File: src/rtl/dmem_lsu.sv
// Load/store unit: turns one CPU load/store request at a time into a byte-lane
// cycle on a synchronous-read data memory, with alignment checking and load extension.
module dmem_lsu (
  input  logic        clk,
  input  logic        reset,
  input  logic        req_valid,
  output logic        req_ready,
  input  logic        req_we,
  input  logic [1:0]  req_size,
  input  logic        req_unsigned,
  input  logic [31:0] req_addr,
  input  logic [31:0] req_wdata,
  output logic        resp_valid,
  output logic [31:0] resp_rdata,
  output logic [1:0]  resp_exc,
  output logic [31:0] resp_badvaddr,
  output logic        mem_we,
  output logic [31:0] mem_addr,
  output logic [3:0]  mem_wdata_sel,
  output logic [31:0] mem_wdata,
  input  logic [31:0] mem_rdata
);

  localparam int unsigned DW = 32;
  localparam int unsigned AW = 32;
  localparam int unsigned NB = DW / 8;

  localparam logic [1:0] EXC_OK   = 2'b00;
  localparam logic [1:0] EXC_ADEL = 2'b01;
  localparam logic [1:0] EXC_ADES = 2'b10;

  typedef enum logic [1:0] {
    IDLE   = 2'd0,
    ACCESS = 2'd1,
    LWAIT  = 2'd2,
    RESP   = 2'd3
  } state_t;

  // Request fields still needed after the memory address has been issued
  typedef struct packed {
    logic       we;
    logic [1:0] size;
    logic       uns;
    logic [1:0] lane;
  } req_t;

  state_t         state_q, state_d;
  req_t           req_q, req_d;

  logic           accept;
  logic           misaligned;

  logic           resp_valid_d;
  logic [DW-1:0]  resp_rdata_d;
  logic [1:0]     resp_exc_d;
  logic [AW-1:0]  resp_badvaddr_d;
  logic           mem_we_d;
  logic [AW-1:0]  mem_addr_d;
  logic [NB-1:0]  mem_sel_d;
  logic [DW-1:0]  mem_wdata_d;

  function automatic logic [NB-1:0] store_sel(input logic [1:0] size, input logic [1:0] lane);
    case (size)
      2'b00:   store_sel = NB'(4'b0001 << lane);
      2'b01:   store_sel = lane[1] ? 4'b1100 : 4'b0011;
      default: store_sel = 4'b1111;
    endcase
  endfunction

  function automatic logic [DW-1:0] store_data(input logic [1:0] size, input logic [DW-1:0] wd);
    case (size)
      2'b00:   store_data = {4{wd[7:0]}};
      2'b01:   store_data = {2{wd[15:0]}};
      default: store_data = wd;
    endcase
  endfunction

  // Pick the addressed byte/half out of the read word and extend it
  function automatic logic [DW-1:0] load_extend(input logic [DW-1:0] word, input logic [1:0] size,
                                                 input logic [1:0] lane, input logic uns);
    logic [7:0]  b;
    logic [15:0] h;
    b = 8'(word >> {lane, 3'b000});
    h = 16'(word >> {lane[1], 4'b0000});
    case (size)
      2'b00:   load_extend = uns ? {{(DW-8){1'b0}}, b}  : {{(DW-8){b[7]}}, b};
      2'b01:   load_extend = uns ? {{(DW-16){1'b0}}, h} : {{(DW-16){h[15]}}, h};
      default: load_extend = word;
    endcase
  endfunction

  assign req_ready = !reset && ((state_q == IDLE) || (state_q == RESP));
  assign accept    = req_valid && req_ready;

  always_comb begin
    case (req_size)
      2'b00:   misaligned = 1'b0;
      2'b01:   misaligned = req_addr[0];
      default: misaligned = (req_addr[1:0] != 2'b00);
    endcase
  end

  // Next state and next registered outputs
  always_comb begin
    state_d         = state_q;
    req_d           = req_q;
    resp_valid_d    = 1'b0;
    resp_rdata_d    = '0;
    resp_exc_d      = EXC_OK;
    resp_badvaddr_d = '0;
    mem_we_d        = 1'b0;
    mem_sel_d       = '0;
    mem_addr_d      = mem_addr;
    mem_wdata_d     = mem_wdata;

    case (state_q)
      IDLE, RESP: begin
        state_d = IDLE;
        if (accept) begin
          req_d = '{we: req_we, size: req_size, uns: req_unsigned, lane: req_addr[1:0]};
          if (misaligned) begin
            state_d         = RESP;
            resp_valid_d    = 1'b1;
            resp_exc_d      = req_we ? EXC_ADES : EXC_ADEL;
            resp_badvaddr_d = req_addr;
          end else begin
            state_d    = ACCESS;
            mem_addr_d = req_addr;
            if (req_we) begin
              mem_we_d    = 1'b1;
              mem_sel_d   = store_sel(req_size, req_addr[1:0]);
              mem_wdata_d = store_data(req_size, req_wdata);
            end
          end
        end
      end
      ACCESS: begin
        if (req_q.we) begin
          state_d      = RESP;
          resp_valid_d = 1'b1;
        end else begin
          state_d = LWAIT;
        end
      end
      LWAIT: begin
        state_d      = RESP;
        resp_valid_d = 1'b1;
        resp_rdata_d = load_extend(mem_rdata, req_q.size, req_q.lane, req_q.uns);
      end
      default: state_d = IDLE;
    endcase
  end

  always_ff @(posedge clk) begin
    if (reset) begin
      state_q <= IDLE;
      req_q   <= '0;
    end else begin
      state_q <= state_d;
      req_q   <= req_d;
    end
  end

  always_ff @(posedge clk) begin
    if (reset) begin
      resp_valid    <= 1'b0;
      resp_rdata    <= '0;
      resp_exc      <= EXC_OK;
      resp_badvaddr <= '0;
      mem_we        <= 1'b0;
      mem_addr      <= '0;
      mem_wdata_sel <= '0;
      mem_wdata     <= '0;
    end else begin
      resp_valid    <= resp_valid_d;
      resp_rdata    <= resp_rdata_d;
      resp_exc      <= resp_exc_d;
      resp_badvaddr <= resp_badvaddr_d;
      mem_we        <= mem_we_d;
      mem_addr      <= mem_addr_d;
      mem_wdata_sel <= mem_sel_d;
      mem_wdata     <= mem_wdata_d;
    end
  end

endmodule
File: config.mk
export PLATFORM = ihp-sg13g2
export DESIGN_NAME = dmem_lsu
export DESIGN_NICKNAME = d
export VERILOG_FILES = /design/src/rtl/dmem_lsu.sv
export SDC_FILE = /design/constraint.sdc
export NUM_CORES = 1
export LEC_CHECK = 0
export BUFFER_PORTS_ARGS = -buffer_cell sg13g2_buf_2
export CORE_MARGIN = 20
export CORE_UTILIZATION = 51
export DETAILED_ROUTE_END_ITERATION = 10
export GPL_TIMING_DRIVEN = 0
export PLACE_DENSITY = 0.82
export RECOVER_POWER = 25
export SYNTH_ARGS = -nofsm -noshare
export SYNTH_HDL_FRONTEND = slang
export SYNTH_SLANG_ARGS = --single-unit
File: constraint.sdc
create_clock -name clk -period 1.81 [get_ports clk]
set_clock_uncertainty 0.15 [all_clocks]
set_input_delay 0.2715 -clock clk [delete_from_list [all_inputs] [get_ports clk]]
set_output_delay 0.2715 -clock clk [all_outputs]
set_load 0.01 [all_outputs]
== Word-level counts from Yosys, hierarchy flattened ==
Cells that the tools add are included.

* Register bits after elaboration: 144
* Bits in read-only memories: 0
* Bits in latches: 0
* Bits in writable memories: 0
* Memories kept: 0

* Muxes and demuxes: 17
* Div/mod/pow operators: 0
* Eq/ne operators: 5
* Multipliers: 0
* Bitwise logic cells: 5
* $lt $le $gt $ge: 0
* Reductions and logical operators: 16
* Shifts and indexed selects: 3
* Add/subtract/negate cells: 0

{| class="wikitable"
|+ Operators by type and width
! operator !! number
|-
| 32-bit one-hot mux with 2 select lines || 2
|-
| 32-bit 2-to-1 mux || 2
|-
| 32-bit by 5-bit >> shifter with 16-bit output || 1
|-
| 32-bit by 5-bit >> shifter with 8-bit output || 1
|-
| 4-bit one-hot mux with 2 select lines || 1
|-
| 4-bit OR reduction || 2
|-
| 2-bit by 1-bit equality test with 1-bit output, second input constant || 3
|-
| 2-bit zero test || 3
|-
| 2-bit 2-to-1 mux || 3
|-
| 2-bit one-hot mux with 3 select lines || 1
|-
| 1-bit 2-to-1 mux || 5
|-
| 1-bit NOT || 5
|-
| 5-bit OR reduction || 1
|-
| 2-bit equality test, second input constant || 2
|-
| 4-bit 2-to-1 mux || 1
|-
| 4-bit AND reduction || 1
|-
| 2-bit OR reduction || 2
|-
| 1-bit by 2-bit << shifter with 4-bit output, first input constant || 1
|-
| 1-bit one-hot mux with 3 select lines || 1
|-
| 3-bit AND reduction || 1
|-
| 1-bit logical AND || 2
|-
| 1-bit one-hot mux with 2 select lines || 1
|-
| 2-bit AND reduction || 1
|-
| 2-bit nonzero test || 1
|-
| 2 further kinds || 2
|}

== Longest topological paths before layout ==
Gate-level depths: netlist of the first run.

* Depth in word-level cells: 6
* Depth in mapped cells: 8
* Gate-level depth less buffers: 4

== Worst setup path after synthesis of the first run ==
No wires, ideal clock.

* Path kind: in2reg
* Start point: input port req_size[1]
* End point: register mem_wdata[10]
* Arrival: 1.080 ns
* Library setup time: 0.122 ns
* Path buffers: 4
* Setup slack: 0.459 ns
* Required time: 1.538 ns
* Stages on the path: 8
* Path through: buf_2 o21ai_1 nand2_1 buf_2 nor2_2 buf_8 buf_16 mux2_1

* Word-level cells in the longest chain between the ends: 4

{| class="wikitable"
|+ RTL lines
! item !! line !! RTL
|-
| start: declaration || 9 || <nowiki>input logic [1:0] req_size,</nowiki>
|-
| 2-bit by 1-bit equality test with 1-bit output / 2-bit zero test (equally long branches) || 71, 96 ||
|-
| 1-bit one-hot mux with 2 select lines || 96 || <nowiki>case (req_size)</nowiki>
|-
| 1-bit NOT (no source line) || -- ||
|-
| 4-bit AND reduction (no source line) || -- ||
|-
| end signal: assignment || 182 || <nowiki>mem_wdata <= mem_wdata_d;</nowiki>
|-
| end: declaration || 20 || <nowiki>output logic [31:0] mem_wdata,</nowiki>
|}

Several ways; a longest one is shown, not always the timed one.
A chain may end at the register's enable or synchronous reset.

== Worst setup path after layout of the first run ==
* Start point: input port req_valid
* End point: register resp_badvaddr[13]

* Word-level cells in the longest chain between the ends: 3

{| class="wikitable"
|+ RTL lines
! item !! line !! RTL
|-
| start: declaration || 6 || <nowiki>input logic req_valid,</nowiki>
|-
| 1-bit logical AND || 93 || <nowiki>assign accept = req_valid && req_ready;</nowiki>
|-
| 1-bit NOT (no source line) || -- ||
|-
| 4-bit OR reduction (no source line) || -- ||
|-
| end signal: assignment || 178 || <nowiki>resp_badvaddr <= resp_badvaddr_d;</nowiki>
|-
| end: declaration || 16 || <nowiki>output logic [31:0] resp_badvaddr,</nowiki>
|}

No other way between the ends.

==> metrics.md, run 1 <==
| Metric | Value |
|---|---|
| Outcome | complete, but fails checks |
| Violations in the final reports | max-fanout violations |
| Initial core utilization | 0.528 |
| Clock-pin slew on the worst setup and hold paths | 30 ps |
| Die height | 192 um |
| Routed wl Metal3 | 13.8 mm |
| Vias per inst | 5.48 |
| Leak | 439 nW |
| Syn-to-layout area delta | 51.0% |
| TritonRoute pass-1 iters | 6 |
| Post-synthesis sequential area ratio | 0.597 |
| Clock share of power | 0.409 |
| Setup violators final | 0 |
| Headroom to the max-slew limit | 0.846 |
| Gate count after technology mapping | 599 |
| Tcrit/Tclk final | 0.969 |
| First-pass GRT wire length | 49.1 mm |
| Die area | 0.0369 mm^2 |
| Number of buffers created by CTS | 49 |
| Crit path kind | input port to register |
| Setup TNS | 0 ps |
| Fin area | 0.0178 mm^2 |
| CP Max Fanout | 8 |
| Total Routing Usage GR | 0.120 |
| Pins over their fanout limit | 1 |
| GP Congestion | 0.585 |
| Yosys warns | 1 |
| Initial antenna violation count | 0 |
| Area leader, netlist | dfrbpq_1 |
| Final slew viol count | 0 |
| CTS tree | done |
| Comb pwr share | 0.103 |
| Vias | 6,308 |
| Mapped Area | 0.0118 mm^2 |
| NumNets Final | 1,240 |
| Setup WS pre-CTS | -145 ps |
| Clock tree buffer depth | 3 |
| Core Box Area | 0.0224 mm^2 |
| Post-route ant nets | 0 |
| Pwr Density | 527 mW/mm^2 |
| Iter 0 DRT Violations | 534 |
| PortBufs | 236 |
| Largest cells by area after synthesis | dfrbpq_1, mux2_1, a21oi_1 |
| Dpl cells | 1,019 |
| Most used DFF post-synth | dfrbpq_1 |
| Vias in the first global route | 6,256 |
| Number of H-tree levels | 5 |
| Wl on Metal2 | 18.3 mm |
| Dpl hpwl | 23.4 mm |
| Worst-Skew Late Latency | 370 ps |
| Pint | 0.00763 W |
| Clock sinks | 144 |
| Max frequency | 570 MHz |
| Worst setup SP type | input port |
| Net switching power | 0.00176 W |
| Maximum vdd drop | 6.16 mV |
| Metal4 wire len | 1.74 mm |
| DP Area | 0.0153 mm^2 |
| Top-Level Pins | 240 |
| CTS root buf | buf_8 |
| Min cycle time layout | 1750 ps |
| Yosys top cell area share | 0.597 |
| Seq pwr share | 0.488 |
| Global route overflow | 0 |
| Antenna Cells | 0 |
| Syn avg cell area | 19.7 um^2 |
| Detailed Route WL | 33.9 mm |
| Worst endpoint required time | 1910 ps |
| DRC | 0 |
| Seq cells post-synth | 144 |
| Finished Layout Cells | 1,151 |
| Tap cells | 0 |
| Largest net degree at the start of global routing | 17 |
| Switching Fraction | 0.188 |
| Drt wl/cell | 29.5 um |
| Worst Tran Pin Value | 386 ps |
| Fin. Hold Viols | 0 |
| Count leader, synth | dfrbpq_1 |
| CP Capture Type | register |
| Total of max-cap violations | 0 |
| Yosys cell types | 28 |
| Cell Rows | 39 |
| Share of layout cells above drive strength 1 | 0.211 |
| Arr. time, crit path | 1860 ps |
| Die W | 192 um |
| Post-synth top cells | dfrbpq_1, a21oi_1, nand2_1, mux2_1, nor2b_1 |
| HP Class | input port to register |
| Worst setup margin | 57.0 ps |
worst max-delay path: stages:
cell	delay [ps]
dlygate4sd3_1	370
buf_1	130
nor2b_1	210
nand2_1	90
buf_4	120
nor2_2	210
buf_8	140
buf_1	170
and2_1	140
logic make-up after synthesis:
group	share of synthesized area
xor gates and xnor gates	0.00369
AOI/OAI and AO/OA	0.114
and+or+nand+nor	0.138
muxes	0.0968
buffers and inverters	0.0495
other	0.000615
DFF	0.597
what timing repair did:
action | CTS | global route
endpoints found under the hold margin | 92 | 1
setup buffers | 0 | 2
gates resized for setup | 0 | 2
hold buffers | 64 | 1
endpoints found under the setup margin | 0 | 19
flip-flops by register name, summed over array words and instances (netlist names):
signal and cells:
resp_exc 2, resp_rdata 32, mem_addr 32, mem_wdata_sel 4, mem_wdata 32, mem_we 1, resp_badvaddr 32, state_q 2
req_q 6, resp_valid 1
power by group through the flow:
stage | Combinational, W | Clock (W) | Sequential (W)
2_1_floorplan | 0.000453 | 0 | 0.00464
3_3_place_gp | 0.000790 | 0 | 0.00461
3_5_place_dp | 0.000840 | 0 | 0.00462
4_1_cts | 0.000933 | 0.00382 | 0.00458
5_1_grt | 0.00104 | 0.00400 | 0.00459
6_report | 0.000969 | 0.00384 | 0.00458
path summary, 6_finish.rpt:
kind | cells after the start | startpoint | slack (ps) | endpoint
max | 9 | req_valid | 60 | resp_badvaddr[13]
min | 3 | mem_rdata[7] | 20 | resp_rdata[7]
max reg2reg | 9 | req_q[1] | 70 | resp_rdata[5]
min reg2reg | 2 | mem_addr[0] | 150 | mem_addr[0]
final cells by class:
class                   instances  area [um^2]
flip-flops and latches        144         7050
clock inverters                16         87.1
clock buffers                  49         1500
tie cells                     144         1050
inverters                       4         21.8
multi-input cells             398         4160
fillers                       873         4530
repair buffers                344         3390
plain buffers                  52          562
layout by cell type, fill, tap and decap left out:
| cell | instances |
|---|---|
| nor2b_1 | 43 |
| nor2_2 | 2 |
| nand2b_1 | 4 |
| mux2_1 | 63 |
| or2_1 | 2 |
| dlygate4sd3_1 | 65 |
| nand2_1 | 76 |
| nand4_1 | 2 |
| buf_8 | 37 |
| nand3_1 | 10 |
| a21oi_1 | 81 |
| inv_1 | 20 |
| a221oi_1 | 1 |
| nor3_1 | 5 |
| a22oi_1 | 15 |
| o21ai_1 | 26 |
| tiehi | 144 |
| xnor2_1 | 2 |
| and4_1 | 2 |
| buf_2 | 184 |
| buf_1 | 139 |
| a21o_1 | 16 |
| and2_1 | 34 |
| dfrbpq_1 | 144 |
| nor2_1 | 10 |
| xor2_1 | 1 |
| buf_4 | 2 |
| nand3b_1 | 3 |
| buf_16 | 18 |
layer usage:
layer | vias to the layer above | global-route usage | share of wire
Metal5 | - | 0 | 0
Metal4 | 0 | 0.00158 | 0.051
Metal3 | 281 | 0.173 | 0.41
Metal2 | 2942 | 0.325 | 0.54
Metal1 | 3085 | - | -
stage by stage:
stage                     utilization  total power, W  hold WS (ps)
after floorplan                     -         0.00509           144
after global placement          0.670         0.00540           136
after detailed placement        0.684         0.00545           139
after CTS                       0.801         0.00933          1.39
after global routing            0.797         0.00964          5.35
final                           0.797         0.00939          16.0
No activity file was read; power rests on OpenSTA's default activity.
==> inputs of run 2 (changes only) <==
--- a/config.mk
+++ b/config.mk
@@ -7,10 +7,11 @@
 export LEC_CHECK = 0
 export BUFFER_PORTS_ARGS = -buffer_cell sg13g2_buf_2
 export CORE_MARGIN = 20
-export CORE_UTILIZATION = 51
+export CORE_UTILIZATION = 35
 export DETAILED_ROUTE_END_ITERATION = 10
+export GPL_ROUTABILITY_DRIVEN = 1
 export GPL_TIMING_DRIVEN = 0
-export PLACE_DENSITY = 0.82
+export PLACE_DENSITY = 0.6
 export RECOVER_POWER = 25
 export SYNTH_ARGS = -nofsm -noshare
 export SYNTH_HDL_FRONTEND = slang
==> run 2 against run 1 <==
Effect of this change: the run still ends with max-fanout violations unresolved; count of clock-buffer cells in the layout unchanged; sequential share of layout area shrank 0.12 points; core utilization is 25 points lower; sequential power about the same; cell count increased by 0.26%; die area grew 35%; largest power group unchanged.
==> metrics.md, run 2 (same netlist as run 1, synthesis figures left out) <==
| Metric | Value |
|---|---|
| Most frequent cells in the layout | buf_2, dfrbpq_1, tiehi, buf_1, a21oi_1 (unchanged) |
| Pins over their fanout limit | 1 (unchanged) |
| Worst-Skew Late Latency | 380 ps (was 370 ps) |
| Cell Rows | 47 (was 39) |
| Leak | 1040 nW (was 439 nW) |
| Fin area | 0.0179 mm^2 (was 0.0178 mm^2) |
| Worst Tran Pin Value | 343 ps (was 386 ps) |
| Net switching power | 0.00169 W (was 0.00176 W) |
| Worst setup SP type | input port (unchanged) |
| Vias per inst | 4.97 (was 5.48) |
| Worst flop-to-flop path endpoint | mem_wdata[20] (was resp_rdata[5]) |
| Die height | 224 um (was 192 um) |
| Syn-to-layout area delta | 51.5% (was 51.0%) |
| Pwr Density | 522 mW/mm^2 (was 527 mW/mm^2) |
| Switching Fraction | 0.182 (was 0.188) |
| Worst Hold Launch | mem_rdata[4] (was mem_rdata[7]) |
| Seq pwr share | 0.491 (was 0.488) |
| NumNets Final | 1,243 (was 1,240) |
| Setup violators final | 0 (unchanged) |
| Finished Layout Cells | 1,154 (was 1,151) |
| DP Area | 0.0153 mm^2 (unchanged) |
| DRC | 0 (unchanged) |
| Tcrit/Tclk final | 0.914 (was 0.969) |
| Fin. Hold Viols | 0 (unchanged) |
| Die W | 224 um (was 192 um) |
| Headroom to the max-slew limit | 0.863 (was 0.846) |
| Initial core utilization | 0.362 (was 0.528) |
| Top-Level Pins | 240 (unchanged) |
| Global routing's busiest layer | Metal2 (unchanged) |
| Largest net degree at the start of global routing | 17 (unchanged) |
| Vias | 5,741 (was 6,308) |
| Final slew viol count | 0 (unchanged) |
| Crit path kind | input port to register (unchanged) |
| PortBufs | 236 (unchanged) |
| Clock share of power | 0.408 (was 0.409) |
| Total Routing Usage GR | 0.0828 (was 0.120) |
| Setup TNS | 0 ps (unchanged) |
| Post-CTS resize count | 0 (unchanged) |
| Pint | 0.00763 W (about the same) |
| Post-route ant nets | 0 (unchanged) |
| CTS tree | done (unchanged) |
| Crit path to | resp_badvaddr[5] (was resp_badvaddr[13]) |
| Flop-to-flop setup slack | 170 ps (was 70 ps) |
| Hold depth | 4 (was 3) |
| Tap cells | 0 (unchanged) |
| TritonRoute pass-1 iters | 4 (was 6) |
| Violations in the final reports | max-fanout violations (unchanged) |
| R2r worst-path depth | 8 (was 9) |
| Dpl hpwl | 24.9 mm (was 23.4 mm) |
| GRT Metal4 Usage | 0 (was 0.00158) |
| Max frequency | 605 MHz (was 570 MHz) |
| Die area | 0.0500 mm^2 (was 0.0369 mm^2) |
| Worst endpoint required time | 1910 ps (about the same) |
| Comb pwr share | 0.101 (was 0.103) |
| RSZ-0062 raised after global routing | false |
| R2R Path Start | state_q[1] (was req_q[1]) |
| Clock tree buffer depth | 3 (unchanged) |
| GR Util Metal3 | 0.134 (was 0.173) |
| Arr. time, crit path | 1750 ps (was 1860 ps) |
| Most common cell after layout, fill and taps aside | buf_2 (unchanged) |
| Total of max-cap violations | 0 (unchanged) |
| Detailed Route WL | 31.6 mm (was 33.9 mm) |
| WHS | 18.6 ps (was 16.0 ps) |
| Drt wl/cell | 27.4 um (was 29.5 um) |
| Maximum vdd drop | 6.24 mV (was 6.16 mV) |
| Clock sinks | 144 (unchanged) |
| Antenna Cells | 0 (unchanged) |
| Min cycle time layout | 1650 ps (was 1750 ps) |
| CP startpoint | req_valid (unchanged) |
| Vias in the first global route | 6,247 (was 6,256) |
| Core Box Area | 0.0326 mm^2 (was 0.0224 mm^2) |
| Iter 0 DRT Violations | 192 (was 534) |
| Clock-pin slew on the worst setup and hold paths | 30 ps (about the same) |
| Dpl cells | 1,019 (unchanged) |
| CP Max Fanout | 8 (unchanged) |
| GP Congestion | 0.592 (was 0.585) |
| Global route overflow | 0 (unchanged) |
| Share of layout cells above drive strength 1 | 0.210 (was 0.211) |
| Metal2 global-route usage | 0.205 (was 0.325) |
| CTS root buf | buf_8 (unchanged) |
| Outcome | complete, but fails checks (unchanged) |
| Number of buffers created by CTS | 49 (unchanged) |
| Fillers | 1,843 (was 873) |
| Initial antenna violation count | 0 (unchanged) |
| First-pass GRT wire length | 46.5 mm (was 49.1 mm) |
| HP Class | input port to register (unchanged) |
| CP Capture Type | register (unchanged) |
| Number of H-tree levels | 5 (unchanged) |
[run 2: cell count changes in the layout (fill, tap and decap cells not counted)]
cell / before / now
dlygate4sd3_1: 65 / 69
buf_2: 184 / 183
[run 2: power by group through the flow]
stage	Clock (W)	Combinational (W)	Sequential [W]
floorplan	0	0.000453	0.00464
global placement	0	0.000815	0.00461
detailed placement	0	0.000855	0.00462
CTS	0.00386	0.000947	0.00458
global route	0.00401	0.00104	0.00459
finish	0.00381	0.000941	0.00458
[run 2: per-layer routing]
metal	wire, um	vias up	part of all wire
Metal1	-	3107	-
Metal2	16900	2580	0.54
Metal3	14300	54	0.45
Metal4	349	0	0.011
Metal5	0	-	0
[run 2: critical path: stages]
cell,delay (ps)
dlygate4sd3_1,370
buf_2,110
nor2b_1,180
nand2_1,90
buf_4,110
nor2_2,200
buf_8,130
buf_1,170
and2_1,130
[run 2: layout make-up]
| type | count | area [um^2] | area share |
|---|---|---|---|
| clock buffer | 49 | 1500 | 0.0841 |
| tie | 144 | 1050 | 0.0584 |
| clock inverter | 16 | 87.1 | 0.00487 |
| sequential | 144 | 7050 | 0.394 |
| buffer | 52 | 562 | 0.0314 |
| timing repair buffer | 347 | 3450 | 0.193 |
| inverter | 4 | 21.8 | 0.00122 |
| multi-input combinational | 398 | 4160 | 0.233 |
[run 2: timing repair]
item | in CTS | in global routing
endpoints found under the setup margin | 0 | 16
hold buffers | 63 | 6
endpoints found under the hold margin | 94 | 7
setup buffers | 0 | 1
[run 2: worst min-delay path by stage]
stage / to / slack, ps
finish: resp_rdata[4] / 20
global route: resp_rdata[4] / 5
CTS: resp_rdata[27] / 2
detailed placement: mem_addr[12] / 140
global placement: mem_addr[19] / 140
floorplan: req_q[5] / 140
[run 2: per-stage QoR]
stage	util	total power, W	setup slack (ps)
global placement	0.460	0.00543	264
detailed placement	0.469	0.00547	-182
CTS	0.550	0.00938	23.3
finish	0.549	0.00933	156
floorplan	-	0.00509	459
global route	0.549	0.00964	52.3
==> inputs of run 3 (changes only) <==
--- a/config.mk
+++ b/config.mk
@@ -9,7 +9,6 @@
 export CORE_MARGIN = 20
 export CORE_UTILIZATION = 35
 export DETAILED_ROUTE_END_ITERATION = 10
-export GPL_ROUTABILITY_DRIVEN = 1
 export GPL_TIMING_DRIVEN = 0
 export PLACE_DENSITY = 0.6
 export RECOVER_POWER = 25
==> constraint.sdc (replaced) <==
create_clock -name clk -period 1.81 [get_ports clk]
set_clock_uncertainty 0.15 [all_clocks]
set_input_delay 0.362 -clock clk [delete_from_list [all_inputs] [get_ports clk]]
set_output_delay 0.362 -clock clk [all_outputs]
set_load 0.01 [all_outputs]
==> run 3 against run 2 <==
Effect of this change: the run still ends with max-fanout violations unresolved; clock power about the same; count of clock-buffer cells in the layout unchanged; total power decreased by 0.48%; register-to-register slack better by 30 ps; routed wire length down 1.7%; cell count down 2.8%; critical path depth down 5; fmax rose by 2.2%; non-clock buffer count fell by 32; hold slack gained 0.98 ps; setup slack better by 36 ps; sequential power is essentially flat.
==> metrics.md, run 3 (same netlist as run 1, synthesis figures left out) <==
| Metric | Value |
|---|---|
| Worst setup SP type | register (was input port) |
| Die height | 224 um (unchanged) |
| Clock-pin slew on the worst setup and hold paths | 20 ps (was 30 ps) |
| Share of layout cells above drive strength 1 | 0.220 (was 0.210) |
| Maximum vdd drop | 6.24 mV (about the same) |
| TritonRoute pass-1 iters | 4 (unchanged) |
| Total of max-cap violations | 0 (unchanged) |
| Fin. Hold Viols | 0 (unchanged) |
| NumNets Final | 1,211 (was 1,243) |
| HP Class | input port to register (unchanged) |
| Global route overflow | 0 (unchanged) |
| CTS tree | done (unchanged) |
| Initial antenna violation count | 0 (unchanged) |
| Arr. time, crit path | 1110 ps (was 1750 ps) |
| Min cycle time layout | 1620 ps (was 1650 ps) |
| Top-Level Pins | 240 (unchanged) |
| CTS root buf | buf_8 (unchanged) |
| Antenna Cells | 0 (unchanged) |
| Worst Tran Pin Value | 333 ps (was 343 ps) |
| Cell Rows | 47 (unchanged) |
| Largest net degree at the start of global routing | 17 (unchanged) |
| Clock tree buffer depth | 3 (unchanged) |
| Tcrit/Tclk final | 0.894 (was 0.914) |
| Tap cells | 0 (unchanged) |
| CP Max Fanout | 6 (was 8) |
| Crit path kind | register to primary output (was input port to register) |
| First-pass GRT wire length | 45.7 mm (was 46.5 mm) |
| Total Routing Usage GR | 0.0815 (was 0.0828) |
| DRC | 0 (unchanged) |
| Dpl hpwl | 24.9 mm (unchanged) |
| Die W | 224 um (unchanged) |
| Detailed Route WL | 31.0 mm (was 31.6 mm) |
| CP Capture Type | primary output (was register) |
| Worst-Skew Late Latency | 380 ps (about the same) |
| Clock sinks | 144 (unchanged) |
| Post-route ant nets | 0 (unchanged) |
| Worst endpoint required time | 1300 ps (was 1910 ps) |
| Violations in the final reports | max-fanout violations (unchanged) |
| Final slew viol count | 0 (unchanged) |
| Iter 0 DRT Violations | 176 (was 192) |
| Syn-to-layout area delta | 47.1% (was 51.5%) |
| Leak | 1060 nW (was 1040 nW) |
| Setup TNS | 0 ps (unchanged) |
| Most frequent cells in the layout | buf_2, dfrbpq_1, tiehi, buf_1, a21oi_1 (unchanged) |
| Headroom to the max-slew limit | 0.867 (was 0.863) |
| Vias per inst | 5.04 (was 4.97) |
| Number of buffers created by CTS | 49 (unchanged) |
| Outcome | complete, but fails checks (unchanged) |
| Vias in the first global route | 6,131 (was 6,247) |
| Die area | 0.0500 mm^2 (unchanged) |
| Drt wl/cell | 27.6 um (was 27.4 um) |
| Vias | 5,654 (was 5,741) |
| Initial core utilization | 0.362 (unchanged) |
| Setup violators final | 0 (unchanged) |
| Pins over their fanout limit | 1 (unchanged) |
| Core Box Area | 0.0326 mm^2 (unchanged) |
| PortBufs | 236 (unchanged) |
| Fin util | 0.533 (was 0.549) |
| Pwr Density | 535 mW/mm^2 (was 522 mW/mm^2) |
| Max frequency | 618 MHz (was 605 MHz) |
| Most common cell after layout, fill and taps aside | buf_2 (unchanged) |
| Number of H-tree levels | 5 (unchanged) |
| RSZ-0062 raised after global routing | false (unchanged) |
| GP Congestion | 0.592 (unchanged) |
run 3: worst paths after layout:
kind                                   start  cells after the start  slack [ps]          endpoint
worst min-delay path            mem_rdata[3]                      3          20     resp_rdata[3]
worst max register to register    state_q[1]                      8         200  resp_badvaddr[5]
worst min register to register   mem_addr[0]                      2         150       mem_addr[0]
worst max-delay path              state_q[1]                      4         190         req_ready
run 3: report_power, final:
part / switching [W] / internal, W
Combinational: 0.000480 / 0.000416
Clock: 0.00116 / 0.00265
Sequential: 0.0000427 / 0.00454
Total: 0.00169 / 0.00760
run 3: per-layer routing:
metal,vias up,wire (um),part of all wire,global-route usage
Metal5,-,7,0.00023,0
Metal4,2,334,0.011,0
Metal3,61,14200,0.46,0.133
Metal2,2546,16500,0.53,0.200
Metal1,3045,-,-,-
run 3: cell type report:
type / count / area [um^2]
tie cells: 144 / 1050
inverters: 4 / 21.8
clock inverters: 16 / 87.1
repair buffers: 315 / 2940
multi-input cells: 398 / 4160
plain buffers: 52 / 561
fillers: 1883 / 15200
flip-flops and latches: 144 / 7050
clock buffers: 49 / 1500
run 3: critical path, cell delays in order (launching register included):
cell and delay [ps]:
dfrbpq_1 230, xnor2_1 150, buf_1 160, and2_1 110, buf_2 100
run 3: what timing repair did:
item / CTS / global route
endpoints found under the setup margin: 0 / 16
setup buffers: 0 / 1
endpoints found under the hold margin: 40 / 2
hold buffers: 35 / 2
resized for setup: 0 / 2
run 3: stage by stage:
stage | power [W] | setup WS [ps] | instances | hold slack (ps) | cell area, um^2
final | 0.00929 | 192 | 1122 | 19.6 | 17400
after global routing | 0.00959 | 66.0 | 1122 | 0.568 | 17400
after CTS | 0.00934 | 23.3 | 1119 | 0.984 | 17400
after detailed placement | 0.00547 | -273 | 1019 | 140 | 15300
after global placement | 0.00543 | 173 | 978 | 135 | 15000
after floorplan | 0.00509 | 368 | 742 | 144 | 12800
